--- src/rtl/display_pkg.sv ---
// Shared constants, state encoding and character codes for the display console writer.
package display_pkg;

    localparam int COLS = 80;
    localparam int ROWS = 30;

    localparam logic [6:0] COL_LAST = 7'(COLS - 1);
    localparam logic [4:0] ROW_LAST = 5'(ROWS - 1);

    localparam logic [6:0] CH_LF    = 7'h0A;
    localparam logic [6:0] CH_CR    = 7'h0D;
    localparam logic [6:0] CH_BS    = 7'h08;
    localparam logic [6:0] CH_FF    = 7'h0C;
    localparam logic [6:0] CH_HT    = 7'h09;
    localparam logic [6:0] CH_SPACE = 7'h20;

    typedef enum logic [1:0] {
        IDLE     = 2'd0,
        CLR_LINE = 2'd1,
        CLR_ALL  = 2'd2,
        TAB      = 2'd3
    } state_t;

    function automatic logic is_printable(input logic [6:0] c);
        return (c >= 7'h20) && (c != 7'h7F);
    endfunction

endpackage

--- src/rtl/display_console_ctrl_if.sv ---
// Character stream, buffer write port and cursor status of the display console writer.
interface display_console_ctrl_if;

    logic        char_valid;
    logic [6:0]  char_data;
    logic        char_ready;
    logic        buf_we;
    logic [11:0] buf_addr;
    logic [6:0]  buf_wdata;
    logic [6:0]  cursor_x;
    logic [4:0]  cursor_y;
    logic        busy;

    modport slave (
        input  char_valid, char_data,
        output char_ready, buf_we, buf_addr, buf_wdata, cursor_x, cursor_y, busy
    );

    modport master (
        output char_valid, char_data,
        input  char_ready, buf_we, buf_addr, buf_wdata, cursor_x, cursor_y, busy
    );

endinterface

--- src/rtl/display_addr_calc.sv ---
// Cell address row*80+col via shift-add; max result is 2399, so 12 bits never overflow.
module display_addr_calc (
    input  logic [6:0]  x,
    input  logic [4:0]  y,
    output logic [11:0] addr
);

    assign addr = {1'b0, y, 6'b0} + {3'b0, y, 4'b0} + {5'b0, x};

endmodule

--- src/rtl/display_console_ctrl.sv ---
// Terminal-style writer for the 80x30 display buffer: owns the cursor, sequences clears/BS.
// Define CONSOLE_TAB_EN to synthesise HT expansion (TAB state); otherwise HT is ignored.
//
//  state    | meaning
//  IDLE     | accepting characters, one per cycle
//  CLR_LINE | writing spaces across the cursor row, col counter 0..COLS-1
//  CLR_ALL  | writing spaces over the whole screen, row/col counters
//  TAB      | writing spaces from the cursor up to the next multiple of 8
module display_console_ctrl
    import display_pkg::*;
#(
    parameter bit CLEAR_ON_RESET = 1'b1
) (
    input  logic                  clk,
    input  logic                  reset,
    display_console_ctrl_if.slave con
);

    state_t      state_q, state_nxt;
    logic [6:0]  x_q, x_nxt, col_q, col_nxt;
    logic [4:0]  y_q, y_nxt, row_q, row_nxt;
    logic [4:0]  y_adv;
    logic        we_q, we_nxt, ready_q;
    logic [11:0] addr_q;
    logic [6:0]  wdata_q, wdata_nxt;
    logic [6:0]  calc_x;
    logic [4:0]  calc_y;
    logic [11:0] calc_addr;
    logic [6:0]  ch;

    assign ch    = con.char_data;
    assign y_adv = (y_q == ROW_LAST) ? 5'd0 : y_q + 5'd1;

    display_addr_calc u_addr_calc (
        .x    (calc_x),
        .y    (calc_y),
        .addr (calc_addr)
    );

    always_ff @(posedge clk) begin
        if (reset) begin
            state_q <= CLEAR_ON_RESET ? CLR_ALL : IDLE;
        end else begin
            state_q <= state_nxt;
        end
    end

    always_comb begin
        state_nxt = state_q;
        case (state_q)
            IDLE: begin
                if (con.char_valid) begin
                    if (is_printable(ch)) begin
                        if (x_q == COL_LAST) state_nxt = CLR_LINE;
                    end else if (ch == CH_LF) begin
                        state_nxt = CLR_LINE;
                    end else if (ch == CH_FF) begin
                        state_nxt = CLR_ALL;
`ifdef CONSOLE_TAB_EN
                    end else if (ch == CH_HT) begin
                        state_nxt = TAB;
`endif
                    end
                end
            end
            CLR_LINE: if (col_q == COL_LAST) state_nxt = IDLE;
            CLR_ALL:  if (col_q == COL_LAST && row_q == ROW_LAST) state_nxt = IDLE;
`ifdef CONSOLE_TAB_EN
            // Column 79 is also a tab stop boundary; the newline takes priority.
            TAB: begin
                if (x_q == COL_LAST)       state_nxt = CLR_LINE;
                else if (x_q[2:0] == 3'd7) state_nxt = IDLE;
            end
`endif
            default: state_nxt = IDLE;
        endcase
    end

    always_comb begin
        x_nxt     = x_q;
        y_nxt     = y_q;
        col_nxt   = col_q;
        row_nxt   = row_q;
        we_nxt    = 1'b0;
        wdata_nxt = CH_SPACE;
        calc_x    = x_q;
        calc_y    = y_q;
        case (state_q)
            IDLE: begin
                if (con.char_valid) begin
                    if (is_printable(ch)) begin
                        we_nxt    = 1'b1;
                        wdata_nxt = ch;
                        if (x_q == COL_LAST) begin
                            x_nxt   = 7'd0;
                            y_nxt   = y_adv;
                            col_nxt = 7'd0;
                        end else begin
                            x_nxt = x_q + 7'd1;
                        end
                    end else if (ch == CH_LF) begin
                        x_nxt   = 7'd0;
                        y_nxt   = y_adv;
                        col_nxt = 7'd0;
                    end else if (ch == CH_CR) begin
                        x_nxt = 7'd0;
                    end else if (ch == CH_BS) begin
                        if (x_q != 7'd0) begin
                            x_nxt  = x_q - 7'd1;
                            calc_x = x_q - 7'd1;
                            we_nxt = 1'b1;
                        end
                    end else if (ch == CH_FF) begin
                        col_nxt = 7'd0;
                        row_nxt = 5'd0;
                    end
                end
            end
            CLR_LINE: begin
                we_nxt  = 1'b1;
                calc_x  = col_q;
                col_nxt = (col_q == COL_LAST) ? 7'd0 : col_q + 7'd1;
            end
            CLR_ALL: begin
                we_nxt = 1'b1;
                calc_x = col_q;
                calc_y = row_q;
                if (col_q == COL_LAST) begin
                    col_nxt = 7'd0;
                    if (row_q == ROW_LAST) begin
                        row_nxt = 5'd0;
                        x_nxt   = 7'd0;
                        y_nxt   = 5'd0;
                    end else begin
                        row_nxt = row_q + 5'd1;
                    end
                end else begin
                    col_nxt = col_q + 7'd1;
                end
            end
`ifdef CONSOLE_TAB_EN
            TAB: begin
                we_nxt = 1'b1;
                if (x_q == COL_LAST) begin
                    x_nxt   = 7'd0;
                    y_nxt   = y_adv;
                    col_nxt = 7'd0;
                end else begin
                    x_nxt = x_q + 7'd1;
                end
            end
`endif
            default: ;
        endcase
    end

    // Address and data hold their last values between write pulses.
    always_ff @(posedge clk) begin
        if (reset) begin
            x_q     <= 7'd0;
            y_q     <= 5'd0;
            col_q   <= 7'd0;
            row_q   <= 5'd0;
            we_q    <= 1'b0;
            addr_q  <= 12'd0;
            wdata_q <= 7'd0;
            ready_q <= ~CLEAR_ON_RESET;
        end else begin
            x_q     <= x_nxt;
            y_q     <= y_nxt;
            col_q   <= col_nxt;
            row_q   <= row_nxt;
            we_q    <= we_nxt;
            ready_q <= (state_nxt == IDLE);
            if (we_nxt) begin
                addr_q  <= calc_addr;
                wdata_q <= wdata_nxt;
            end
        end
    end

    assign con.char_ready = ready_q;
    assign con.busy       = ~ready_q;
    assign con.buf_we     = we_q;
    assign con.buf_addr   = addr_q;
    assign con.buf_wdata  = wdata_q;
    assign con.cursor_x   = x_q;
    assign con.cursor_y   = y_q;

endmodule

--- src/flat_wrapper.sv ---
// flat-port wrapper written by rule: the top's interface ports become plain ports
module display_console_ctrl_flat import display_pkg::*;
#(
    parameter bit CLEAR_ON_RESET = 1'b1
)
  (clk, reset, con_char_valid, con_char_data, con_char_ready, con_buf_we, con_buf_addr, con_buf_wdata, con_cursor_x, con_cursor_y, con_busy);
  display_console_ctrl_if con_i ();
  input  logic clk;
  input  logic reset;
  input wire logic [$bits(con_i.char_valid)-1:0] con_char_valid;
  input wire logic [$bits(con_i.char_data)-1:0] con_char_data;
  output wire logic [$bits(con_i.char_ready)-1:0] con_char_ready;
  output wire logic [$bits(con_i.buf_we)-1:0] con_buf_we;
  output wire logic [$bits(con_i.buf_addr)-1:0] con_buf_addr;
  output wire logic [$bits(con_i.buf_wdata)-1:0] con_buf_wdata;
  output wire logic [$bits(con_i.cursor_x)-1:0] con_cursor_x;
  output wire logic [$bits(con_i.cursor_y)-1:0] con_cursor_y;
  output wire logic [$bits(con_i.busy)-1:0] con_busy;
  assign con_i.char_valid = con_char_valid;
  assign con_i.char_data = con_char_data;
  assign con_char_ready = con_i.char_ready;
  assign con_buf_we = con_i.buf_we;
  assign con_buf_addr = con_i.buf_addr;
  assign con_buf_wdata = con_i.buf_wdata;
  assign con_cursor_x = con_i.cursor_x;
  assign con_cursor_y = con_i.cursor_y;
  assign con_busy = con_i.busy;
  display_console_ctrl #(.CLEAR_ON_RESET(CLEAR_ON_RESET)) u_core (.clk(clk), .reset(reset), .con(con_i));
endmodule
--- config.mk ---
export PLATFORM = ihp-sg13g2
export DESIGN_NAME = display_console_ctrl_flat
export DESIGN_NICKNAME = d
export VERILOG_FILES = /design/src/rtl/display_pkg.sv /design/src/rtl/display_console_ctrl_if.sv /design/src/rtl/display_addr_calc.sv /design/src/rtl/display_console_ctrl.sv /design/src/flat_wrapper.sv
export SDC_FILE = /design/constraint.sdc
export NUM_CORES = 1
export LEC_CHECK = 0
export ABC_AREA = 1
export BUFFER_PORTS_ARGS = -buffer_cell sg13g2_buf_2
export CORE_MARGIN = 20
export CORE_UTILIZATION = 29
export DETAILED_ROUTE_END_ITERATION = 12
export PLACE_DENSITY_LB_ADDON = 0.12
export SLEW_MARGIN = 20
export SYNTH_ARGS = -nofsm -noshare
export SYNTH_HDL_FRONTEND = slang
export SYNTH_SLANG_ARGS = --single-unit
--- constraint.sdc ---
create_clock -name clk -period 2 [get_ports clk]
set_clock_uncertainty 0.2 [all_clocks]
set_input_delay 0.5 -clock clk [delete_from_list [all_inputs] [get_ports clk]]
set_output_delay 0.5 -clock clk [all_outputs]
set_load 0.01 [all_outputs]
==> results.py, run 1 <==
metrics = {
    "run_status": {
        "status": "finished, violations left",
        "violations": "setup timing",
    },
    "route": {
        "drc": 0,
        "ant_nets": 0,
        "drt-total-wl_um": 11900,
        "dr.pass1.iters": 4,
        "drt-initial-drc-count": 110,
        "routed_via_density": 5.07,
        "routedWlPerCell_um": 19.7,
        "via_count": 3050,
    },
    "sta": {
        "tightest_slew_ps": 260,
        "fmax_mhz": 484,
        "setup_tns_ps": -257,
        "maxSlewViolCount": 0,
        "rsz0062_at_grt": "yes",
        "drv_fanout": 0,
        "fin_crit_ps": 2070,
        "layout_setup_ws_ps": -66.8,
        "hold_viol": 0,
        "setup_viol": 5,
        "relSlewSlack_pct": 89.6,
        "timing.final.crit_share_pct": 103,
    },
    "floorplanning": {
        "initial_core_util_pct": 29.9,
        "io-pin-count": 44,
        "die_h_um": 176,
        "taps": 0,
        "die_area_sq_mm": 0.0310,
        "coreArea_sq_mm": 0.0180,
        "die_w_um": 176,
        "rows": 35,
    },
    "layout": {
        "final_cell_mix": "nand2_1, buf_1, inv_1, nor2_1, buf_2",
        "synthToLayoutAreaGrowth_pct": 29.2,
        "final_layout_size_suffix_gt1_share_pct": 15.6,
        "layout_commonest_cell": "nand2_1",
        "n_antenna_cell": 0,
        "fillers": 1238,
        "layout.nets": 612,
    },
    "synthesis": {
        "ys_types": 31,
        "seq_area_frac_synth_pct": 42.8,
        "synthesis.area_sq_mm": 0.00538,
        "yosys.area.top_type": "dfrbpq_1",
        "synth_seq_cells": 47,
        "synthTopCellsByArea": "dfrbpq_1, nand2_1, nor2_1",
        "yosysTopAreaCellShare_pct": 42.8,
        "synth_cells": 423,
        "yosys_warnings": 1,
        "syn-mean-instance-area_sq_um": 12.7,
    },
    "grt": {
        "grt_max_degree": 9,
        "grt_pass1_vias": 3195,
        "overflow": 0,
        "grtUsageTotal_pct": 5.30,
        "grt_pass1_wl_um": 18900,
        "antenna_found_initial": 0,
    },
    "place": {
        "io_buffers": 43,
        "pre_cts_slack_ps": -221,
        "place.gp.congestion": 0.478,
        "hpwlAfterDp_um": 9740,
    },
    "power": {
        "power.density_mw_per_mm2": 251,
        "vdd_drop_max_mv": 1.97,
        "power_uw": 1740,
        "p_leak_uw": 0.700,
    },
    "clock_tree": {
        "ctsLongestPathBuffers": 2,
        "path_clk_slew_ps": 50,
        "cts_tree": "done",
        "clk_latency_ps": 240,
        "h-tree-depth": 3,
        "clockRootBuffer": "buf_4",
        "clock_sinks": 47,
        "cts_hold_buf": 0,
        "numCtsBuffers": 9,
    },
    "worst_setup_path": {
        "arrival_ps": 1990,
        "end_kind": "register",
        "crit_required_ps": 1920,
        "critical_path_class": "in -> reg",
        "crit_fanout": 4,
        "start_kind": "primary input",
    },
    "flow_run": {
        "max-cap-violations": 0,
    },
    "worst_hold_path": {
        "hold_class": "reg -> reg",
    },
}
==> path summary, 6_finish.rpt <==
| path | from | end | slack (ps) | depth (start not counted) |
|---|---|---|---|---|
| worst max-delay path | con_char_data[6] | u_core.con.buf_addr[10]$_SDFFE_PP0P_ | -70 | 18 |
| worst min register to register | u_core.con.buf_addr[5]$_SDFFE_PP0P_ | u_core.con.buf_addr[5]$_SDFFE_PP0P_ | 90 | 2 |
| worst max register to register | u_core.con.cursor_x[1]$_SDFFE_PP0P_ | u_core.con.buf_addr[10]$_SDFFE_PP0P_ | 40 | 17 |
| worst min-delay path | u_core.con.buf_addr[5]$_SDFFE_PP0P_ | u_core.con.buf_addr[5]$_SDFFE_PP0P_ | 90 | 2 |
==> synthesized netlist by cell type <==
master	number
buf_2	2
nor2b_1	8
nor3_2	2
inv_1	56
inv_2	3
nand2_1	98
xor2_1	3
a21oi_2	2
nand2b_2	1
a21o_1	3
o21ai_1	28
a221oi_1	5
xnor2_1	5
inv_4	1
tiehi	1
buf_1	5
nor4_1	1
a22oi_1	5
nor2_1	53
a21oi_1	36
dfrbpq_1	47
nand2b_1	5
nor3_1	17
nor2b_2	1
and3_1	2
nand2_2	3
nand3b_1	1
nor2_2	4
nand4_1	4
and2_1	3
nand3_1	18
==> kinds of logic (layout without fill, tap and decap cells) <==
kind of cell | count (synthesis) | in the layout | synth area share, %
other | 1 | 47 | 0.135
AOI/OAI and AO/OA | 79 | 79 | 14.4
and+or+nand+nor | 221 | 221 | 33.2
xor gates and xnor gates | 8 | 8 | 2.16
buffers and inverters | 67 | 199 | 7.29
DFF | 47 | 47 | 42.8
==> registers in the layout, indices dropped and copies added (netlist names) <==
| register | cells |
|---|---|
| u_core.con.buf_wdata | 7 |
| u_core.con.buf_addr | 12 |
| u_core.con.char_ready | 1 |
| u_core.con.buf_we | 1 |
| u_core.state_q | 2 |
| u_core.con.cursor_y | 5 |
| u_core.con.cursor_x | 7 |
| u_core.col_q | 7 |
| u_core.row_q | 5 |
==> stage by stage <==
step                hold WS [ps]  utilization [%]  instances  instance area, sq um
global placement            85.7             37.1        585                  6670
detailed placement          81.0             37.1        585                  6670
finish                      92.2             38.7        601                  6950
global route                 114             38.7        601                  6950
floorplan                   90.6                -        469                  5720
CTS                         95.9             37.9        595                  6810
==> report_power, final <==
group | internal, uW | switching, uW
registers | 1270 | 4.67
clock network | 168 | 224
logic | 30.3 | 45.9
==> what timing repair did <==
item	CTS	global route
gates resized for setup	0	16
endpoints found under the hold margin	0	0
endpoints found under the setup margin	0	12
setup buffers	0	7
==> worst max-delay path: stages <==
cell	delay, ps
buf_16	60
nor2_2	60
nand3_1	130
nor3_2	190
nand2_2	80
nand2_1	40
nand2_1	50
nand2_1	50
nand2_2	60
xnor2_1	140
nand4_1	190
nand2_2	70
buf_2	90
nand4_1	100
nand2_1	70
nand2_1	50
nand2_1	40
nand2_1	40
==> routing by layer <==
layer | share of wire, % | routed length [um] | global-route usage, %
Metal4 | 2.2 | 264 | 0
Metal2 | 53 | 6270 | 12.7
Metal5 | 0 | 0 | 0
Metal3 | 45 | 5330 | 8.88
==> area by class of cell <==
class | count | area [sq um] | share of cell area, %
Sequential cell | 47 | 2300 | 33.1
Clock buffer | 9 | 131 | 1.88
Inverter | 60 | 337 | 4.86
Clock inverter | 1 | 5.44 | 0.0783
Multi-Input combinational cell | 308 | 2730 | 39.2
Timing Repair Buffer | 129 | 1110 | 15.9
Tie cell | 47 | 341 | 4.91
Note: power is estimated with default switching activity, not from simulation.
==> run 2, diff against run 1 <==
--- a/config.mk
+++ b/config.mk
@@ -11,6 +11,7 @@
 export CORE_UTILIZATION = 29
 export DETAILED_ROUTE_END_ITERATION = 12
 export PLACE_DENSITY_LB_ADDON = 0.12
+export REMOVE_ABC_BUFFERS = 1
 export SLEW_MARGIN = 20
 export SYNTH_ARGS = -nofsm -noshare
 export SYNTH_HDL_FRONTEND = slang
==> constraint.sdc (replaced) <==
create_clock -name clk -period 2.35 [get_ports clk]
set_clock_uncertainty 0.2 [all_clocks]
set_input_delay 0.5875 -clock clk [delete_from_list [all_inputs] [get_ports clk]]
set_output_delay 0.5875 -clock clk [all_outputs]
set_load 0.01 [all_outputs]
==> run 2 against run 1 <==
The run now ends clean. Sequential share of layout area is 2.8 points higher. Critical path depth fell by 3. Setup slack improved by 360 ps. Non-clock buffer count decreased by 55. Cell count is 9.2% lower. Sequential power shrank 15%. Combinational power shrank 27%. Utilization down 3.0 points. Die area stayed put. First-iteration DRC count down 6.4%. Global-route usage grew 0.054 points. Critical path type is now reg -> reg. Critical endpoint is now u_core.con.buf_addr[9]$_SDFFE_PP0P_. Largest cell class unchanged. Largest power group unchanged.
==> results.py, run 2 (synthesis results as in run 1) <==
metrics = {
    "layout": {
        "multi_input_area_sq_mm": 0.00268,
        "n_antenna_cell": 0,
        "layout_commonest_cell": "nand2_1",
        "layout.nets": 557,
        "fillers": 1239,
        "seq_area_sq_mm": 0.00230,
        "synthToLayoutAreaGrowth_pct": 19.3,
        "finalInstanceArea_sq_mm": 0.00642,
        "final_layout_size_suffix_gt1_share_pct": 13.2,
        "final_cell_mix": "nand2_1, inv_1, nor2_1, dfrbpq_1, tiehi",
        "largest_reg_flops": 12,
    },
    "grt": {
        "antenna_found_initial": 0,
        "overflow": 0,
        "grt_pass1_wl_um": 18700,
        "grt_pass1_vias": 3107,
        "grtUsageTotal_pct": 5.35,
        "grt_max_degree": 9,
    },
    "worst_setup_path": {
        "cpMostUsedCell": "nor2_1",
        "rrSetupSlack_ps": 300,
        "arrival_ps": 1980,
        "critical_path_class": "reg -> reg",
        "reg2regPathDepth": 15,
        "crit_fanout": 6,
        "slowest_delay_ps": 200,
        "crit_required_ps": 2270,
        "crit_chain": "inv_1 > nor2_1 > buf_1 > nor2_1 > nor2_1 > xor2_1 > inv_1 > xnor2_1 > nand4_1 > nand2_2 > nand3_1 > nand3_1 > nand2_1 > nor2b_1 > nor2b_2",
        "timing.rr.end": "u_core.con.buf_addr[9]$_SDFFE_PP0P_",
        "crit_slowest_cell": "dfrbpq_1",
        "worst_r2r_startpoint": "u_core.state_q[1]$_SDFF_PP1_",
        "start_kind": "register",
        "end_kind": "register",
    },
    "floorplanning": {
        "coreArea_sq_mm": 0.0180,
        "initial_core_util_pct": 29.9,
        "die_area_sq_mm": 0.0310,
        "die_h_um": 176,
        "rows": 35,
        "io-pin-count": 44,
        "die_w_um": 176,
        "taps": 0,
    },
    "clock_tree": {
        "path_clk_slew_ps": 50,
        "h-tree-depth": 3,
        "clockRootBuffer": "buf_4",
        "cts_tree": "done",
        "cts_resized": 0,
        "cts_hold_buf": 0,
        "cts_setup_buffers": 0,
        "clk_latency_ps": 240,
        "clock_sinks": 47,
        "ctsLongestPathBuffers": 2,
        "numCtsBuffers": 9,
    },
    "route": {
        "dr.pass1.iters": 4,
        "drt-initial-drc-count": 103,
        "drt-total-wl_um": 11700,
        "ant_nets": 0,
        "via_count": 2897,
        "drc": 0,
        "routedWlPerCell_um": 21.5,
        "routed_via_density": 5.31,
    },
    "power": {
        "vdd_drop_max_mv": 3.07,
        "p_leak_uw": 0.732,
        "power.density_mw_per_mm2": 229,
    },
    "place": {
        "place.gp.congestion": 0.487,
        "placed_area_sq_mm": 0.00628,
        "hpwlAfterDp_um": 9610,
        "io_buffers": 43,
    },
    "sta": {
        "setup_tns_ps": 0,
        "whs_ps": 93.4,
        "timing.final.crit_share_pct": 87.3,
        "fin_crit_ps": 2050,
        "relSlewSlack_pct": 90.1,
        "maxSlewViolCount": 0,
        "tightest_slew_ps": 248,
        "fmax_mhz": 487,
        "hold_viol": 0,
        "rsz0062_at_grt": "no",
        "setup_viol": 0,
        "drv_fanout": 0,
    },
    "flow_run": {
        "max-cap-violations": 0,
    },
    "worst_hold_path": {
        "worstHoldPathCells": 2,
        "hold_class": "reg -> reg",
        "hold_path_end": "u_core.con.buf_addr[7]$_SDFFE_PP0P_",
        "hp-start": "u_core.con.buf_addr[7]$_SDFFE_PP0P_",
    },
    "run_status": {
        "status": "complete, no violations",
    },
}
-- run 2: changes by cell type in the layout (fill, tap and decap cells not counted), sizes merged --
cell  before  now
buf      138   83
-- run 2: routing by layer --
metal	routed length [um]	global-route usage, %	vias up	share of wire (%)
Metal5	0	0	-	0
Metal4	186	0	0	1.6
Metal3	5520	9.35	31	47
Metal2	6020	12.4	1261	51
Metal1	-	-	1605	-
-- run 2: worst max-delay path by stage --
stage	start	endpoint	depth (start not counted)
global placement	con_char_data[0]	u_core.con.buf_addr[10]$_SDFFE_PP0P_	21
CTS	u_core.state_q[1]$_SDFF_PP1_	u_core.con.buf_addr[9]$_SDFFE_PP0P_	15
finish	u_core.state_q[1]$_SDFF_PP1_	u_core.con.buf_addr[9]$_SDFFE_PP0P_	15
floorplan	con_char_data[5]	u_core.con.buf_addr[9]$_SDFFE_PP0P_	16
detailed placement	con_char_data[0]	u_core.con.buf_addr[9]$_SDFFE_PP0P_	17
global route	u_core.state_q[1]$_SDFF_PP1_	u_core.con.buf_addr[9]$_SDFFE_PP0P_	15
-- run 2: per-stage QoR --
stage / cells / utilization [%] / setup WS, ps / power [uW]
after global routing: 546 / 35.7 / 56.1 / 1530
after detailed placement: 536 / 34.9 / 43.4 / 1160
final: 546 / 35.7 / 298 / 1470
after floorplan: 462 / - / 221 / 1130
after global placement: 536 / 34.9 / 59.9 / 1160
after CTS: 546 / 35.7 / 283 / 1490
-- run 2: where the power goes --
group / total, uW / internal, uW / switching (uW)
Clock: 330 / 142 / 187
Combinational: 55.4 / 18.4 / 37.0
Sequential: 1090 / 1080 / 3.36
-- run 2: critical path, delay by kind of cell, from the launching register on --
family	cells	cell delay, ps
flops	1	200
buf+inv	3	290
simple gates	10	980
xor+xnor	2	280
-- run 2: layout make-up --
class	count	area share, %
multi-input combinational	308	41.7
sequential	47	35.9
timing repair buffer	74	9.67
tie	47	5.32
inverter	60	5.26
clock buffer	9	2.04
clock inverter	1	0.0848
==> run 3, diff against run 2 <==
--- a/config.mk
+++ b/config.mk
@@ -8,7 +8,7 @@
 export ABC_AREA = 1
 export BUFFER_PORTS_ARGS = -buffer_cell sg13g2_buf_2
 export CORE_MARGIN = 20
-export CORE_UTILIZATION = 29
+export CORE_UTILIZATION = 35
 export DETAILED_ROUTE_END_ITERATION = 12
 export PLACE_DENSITY_LB_ADDON = 0.12
 export REMOVE_ABC_BUFFERS = 1
==> constraint.sdc (replaced) <==
create_clock -name clk -period 1.8 [get_ports clk]
set_clock_uncertainty 0.2 [all_clocks]
set_input_delay 0.45 -clock clk [delete_from_list [all_inputs] [get_ports clk]]
set_output_delay 0.45 -clock clk [all_outputs]
set_load 0.01 [all_outputs]
==> run 3 against run 2 <==
The flow now finishes with violations (setup timing). Power up 33%. Via count up 13%. First-iteration DRC count up 51%. Combinational power up 100%. Cell count up 22%. Global-route usage up 0.99 points. Wire length up 3.6%. Setup slack worse by 480 ps. Die area down 13%. Register-to-register slack worse by 390 ps. Sequential power up 30%. Clock power up 28%. Critical path type is now in -> reg.
==> results.py, run 3 (synthesis results as in run 1) <==
metrics = {
    "clock_tree": {
        "cts_hold_buf": 0,
        "cts_tree": "done",
        "clockRootBuffer": "buf_4",
        "clk_latency_ps": 240,
        "h-tree-depth": 3,
        "ctsLongestPathBuffers": 2,
        "clock_sinks": 47,
        "path_clk_slew_ps": 50,
        "numCtsBuffers": 9,
    },
    "power": {
        "vdd_drop_max_mv": 5.05,
        "comb_power_share_pct": 5.8,
        "power_switching_uw": 297,
        "pwr-share-seq_pct": 72.6,
        "power.density_mw_per_mm2": 254,
        "p_leak_uw": 0.475,
        "pwr-share-clk_pct": 21.6,
        "p_int_uw": 1650,
        "swShare_pct": 15.2,
    },
    "floorplanning": {
        "die_area_sq_mm": 0.0269,
        "io-pin-count": 44,
        "taps": 0,
        "coreArea_sq_mm": 0.0149,
        "die_w_um": 164,
        "rows": 32,
        "die_h_um": 164,
        "initial_core_util_pct": 36.1,
    },
    "worst_setup_path": {
        "critical_path_class": "in -> reg",
        "crit_fanout": 4,
        "arrival_ps": 1910,
        "slowest_delay_ps": 200,
        "crit_chain": "buf_8 > nand3b_1 > nor3_2 > nand3_1 > nand2_2 > nand3_1 > a21oi_2 > nand4_1 > nand2_2 > buf_1 > nand2_2 > nand2_2 > xnor2_1 > a21oi_1",
        "end_kind": "register",
        "crit_required_ps": 1720,
        "crit_slowest_cell": "nor3_2",
        "cpMostUsedCell": "nand2_2",
        "start_kind": "primary input",
    },
    "grt": {
        "metal2_usage_pct": 15.8,
        "busiest_layer": "Metal2",
        "grtUsageTotal_pct": 6.34,
        "antenna_found_initial": 0,
        "metal3_usage_pct": 10.2,
        "grt_pass1_wl_um": 19600,
        "overflow": 0,
        "grt_max_degree": 9,
        "grt_util_metal4_pct": 0.0171,
        "grt_pass1_vias": 3370,
    },
    "sta": {
        "maxSlewViolCount": 0,
        "tightest_slew_ps": 186,
        "fin_crit_ps": 1980,
        "layout_setup_ws_ps": -182,
        "timing.final.crit_share_pct": 110,
        "setup_viol": 7,
        "rsz0062_at_grt": "yes",
        "drv_fanout": 0,
        "hold_viol": 0,
        "fmax_mhz": 505,
        "relSlewSlack_pct": 92.6,
    },
    "route": {
        "drt-total-wl_um": 12100,
        "drc": 0,
        "dr.pass1.iters": 4,
        "drt-initial-drc-count": 156,
        "via_count": 3275,
        "routed_via_density": 4.92,
        "routedWlPerCell_um": 18.2,
        "ant_nets": 0,
    },
    "run_status": {
        "status": "finished, violations left",
        "violations": "setup timing",
    },
    "worst_hold_path": {
        "hold_class": "reg -> reg",
    },
    "layout": {
        "layout.nets": 677,
        "synthToLayoutAreaGrowth_pct": 42.7,
        "final_layout_size_suffix_gt1_share_pct": 20.0,
        "final_cell_mix": "buf_1, nand2_1, buf_2, inv_1, nor2_1",
        "finalInstanceArea_sq_mm": 0.00768,
        "n_antenna_cell": 0,
        "largest_reg_flops": 12,
        "layout_commonest_cell": "buf_1",
        "post-route-util_pct": 51.4,
    },
    "flow_run": {
        "max-cap-violations": 0,
    },
    "place": {
        "hpwlAfterDp_um": 9610,
        "place.gp.congestion": 0.471,
        "io_buffers": 43,
        "placed_area_sq_mm": 0.00702,
    },
}
==> run 3: changes by cell type in the layout (fill, tap and decap cells not counted), moves of 8 or more <==
cell     before  now
buf_2        46   58
buf_1        28  125
nand2_1      98   74
nand2_2       3   27
buf_8         0    8
==> run 3: critical path, delay by kind of cell <==
kind | cells | cell delay [ps]
xor+xnor | 1 | 80
compound gates | 2 | 160
simple gates | 9 | 1070
buf+inv | 2 | 150
==> run 3: path summary, 6_finish.rpt <==
path / start / end / slack [ps] / cells past startpoint
setup reg to reg: u_core.con.cursor_x[0]$_SDFFE_PP0P_ / u_core.con.buf_addr[8]$_SDFFE_PP0P_ / -90 / 14
hold reg to reg: u_core.con.buf_addr[7]$_SDFFE_PP0P_ / u_core.con.buf_addr[7]$_SDFFE_PP0P_ / 90 / 2
setup / recovery: con_char_data[2] / u_core.con.buf_addr[8]$_SDFFE_PP0P_ / -180 / 14
hold / removal: u_core.con.buf_addr[7]$_SDFFE_PP0P_ / u_core.con.buf_addr[7]$_SDFFE_PP0P_ / 90 / 2
==> run 3: cell type report <==
type	instances	area (sq um)
inverter	60	350
sequential	47	2300
multi-input combinational	308	2820
clock buffer	9	131
fill	968	7240
tie	47	341
timing repair buffer	194	1730
clock inverter	1	5.44
==> run 3: repair_timing <==
action,4_1_cts,5_1_grt
resized for setup,13,46
setup endpoints to repair,7,27
pin swaps,13,24
gates cloned,0,0
endpoints found under the hold margin,0,0
setup buffers,20,21
==> run 3: power groups by stage <==
stage | logic, uW | registers (uW) | clock network (uW)
floorplan | 37.9 | 1440 | 0
finish | 112 | 1420 | 421
detailed placement | 84.7 | 1440 | 0
global placement | 84.2 | 1440 | 0
global route | 125 | 1410 | 481
CTS | 91.7 | 1420 | 444
==> run 3: through the flow <==
stage	TNS [ps]	instances	total power (uW)	hold WS [ps]	worst slack (ps)
2_1_floorplan	-1250	462	1480	89.3	-191
3_3_place_gp	-7420	630	1520	84.3	-339
3_5_place_dp	-7980	630	1520	84.2	-390
4_1_cts	-539	659	1950	97.6	-113
5_1_grt	-1890	666	2020	120	-302
6_report	-905	666	1950	91.8	-182
==> run 3: per-layer routing <==
metal,up-vias,wire [um]
Metal1,1848,-
Metal5,-,0
Metal3,48,5270
Metal2,1379,6580
Metal4,0,303
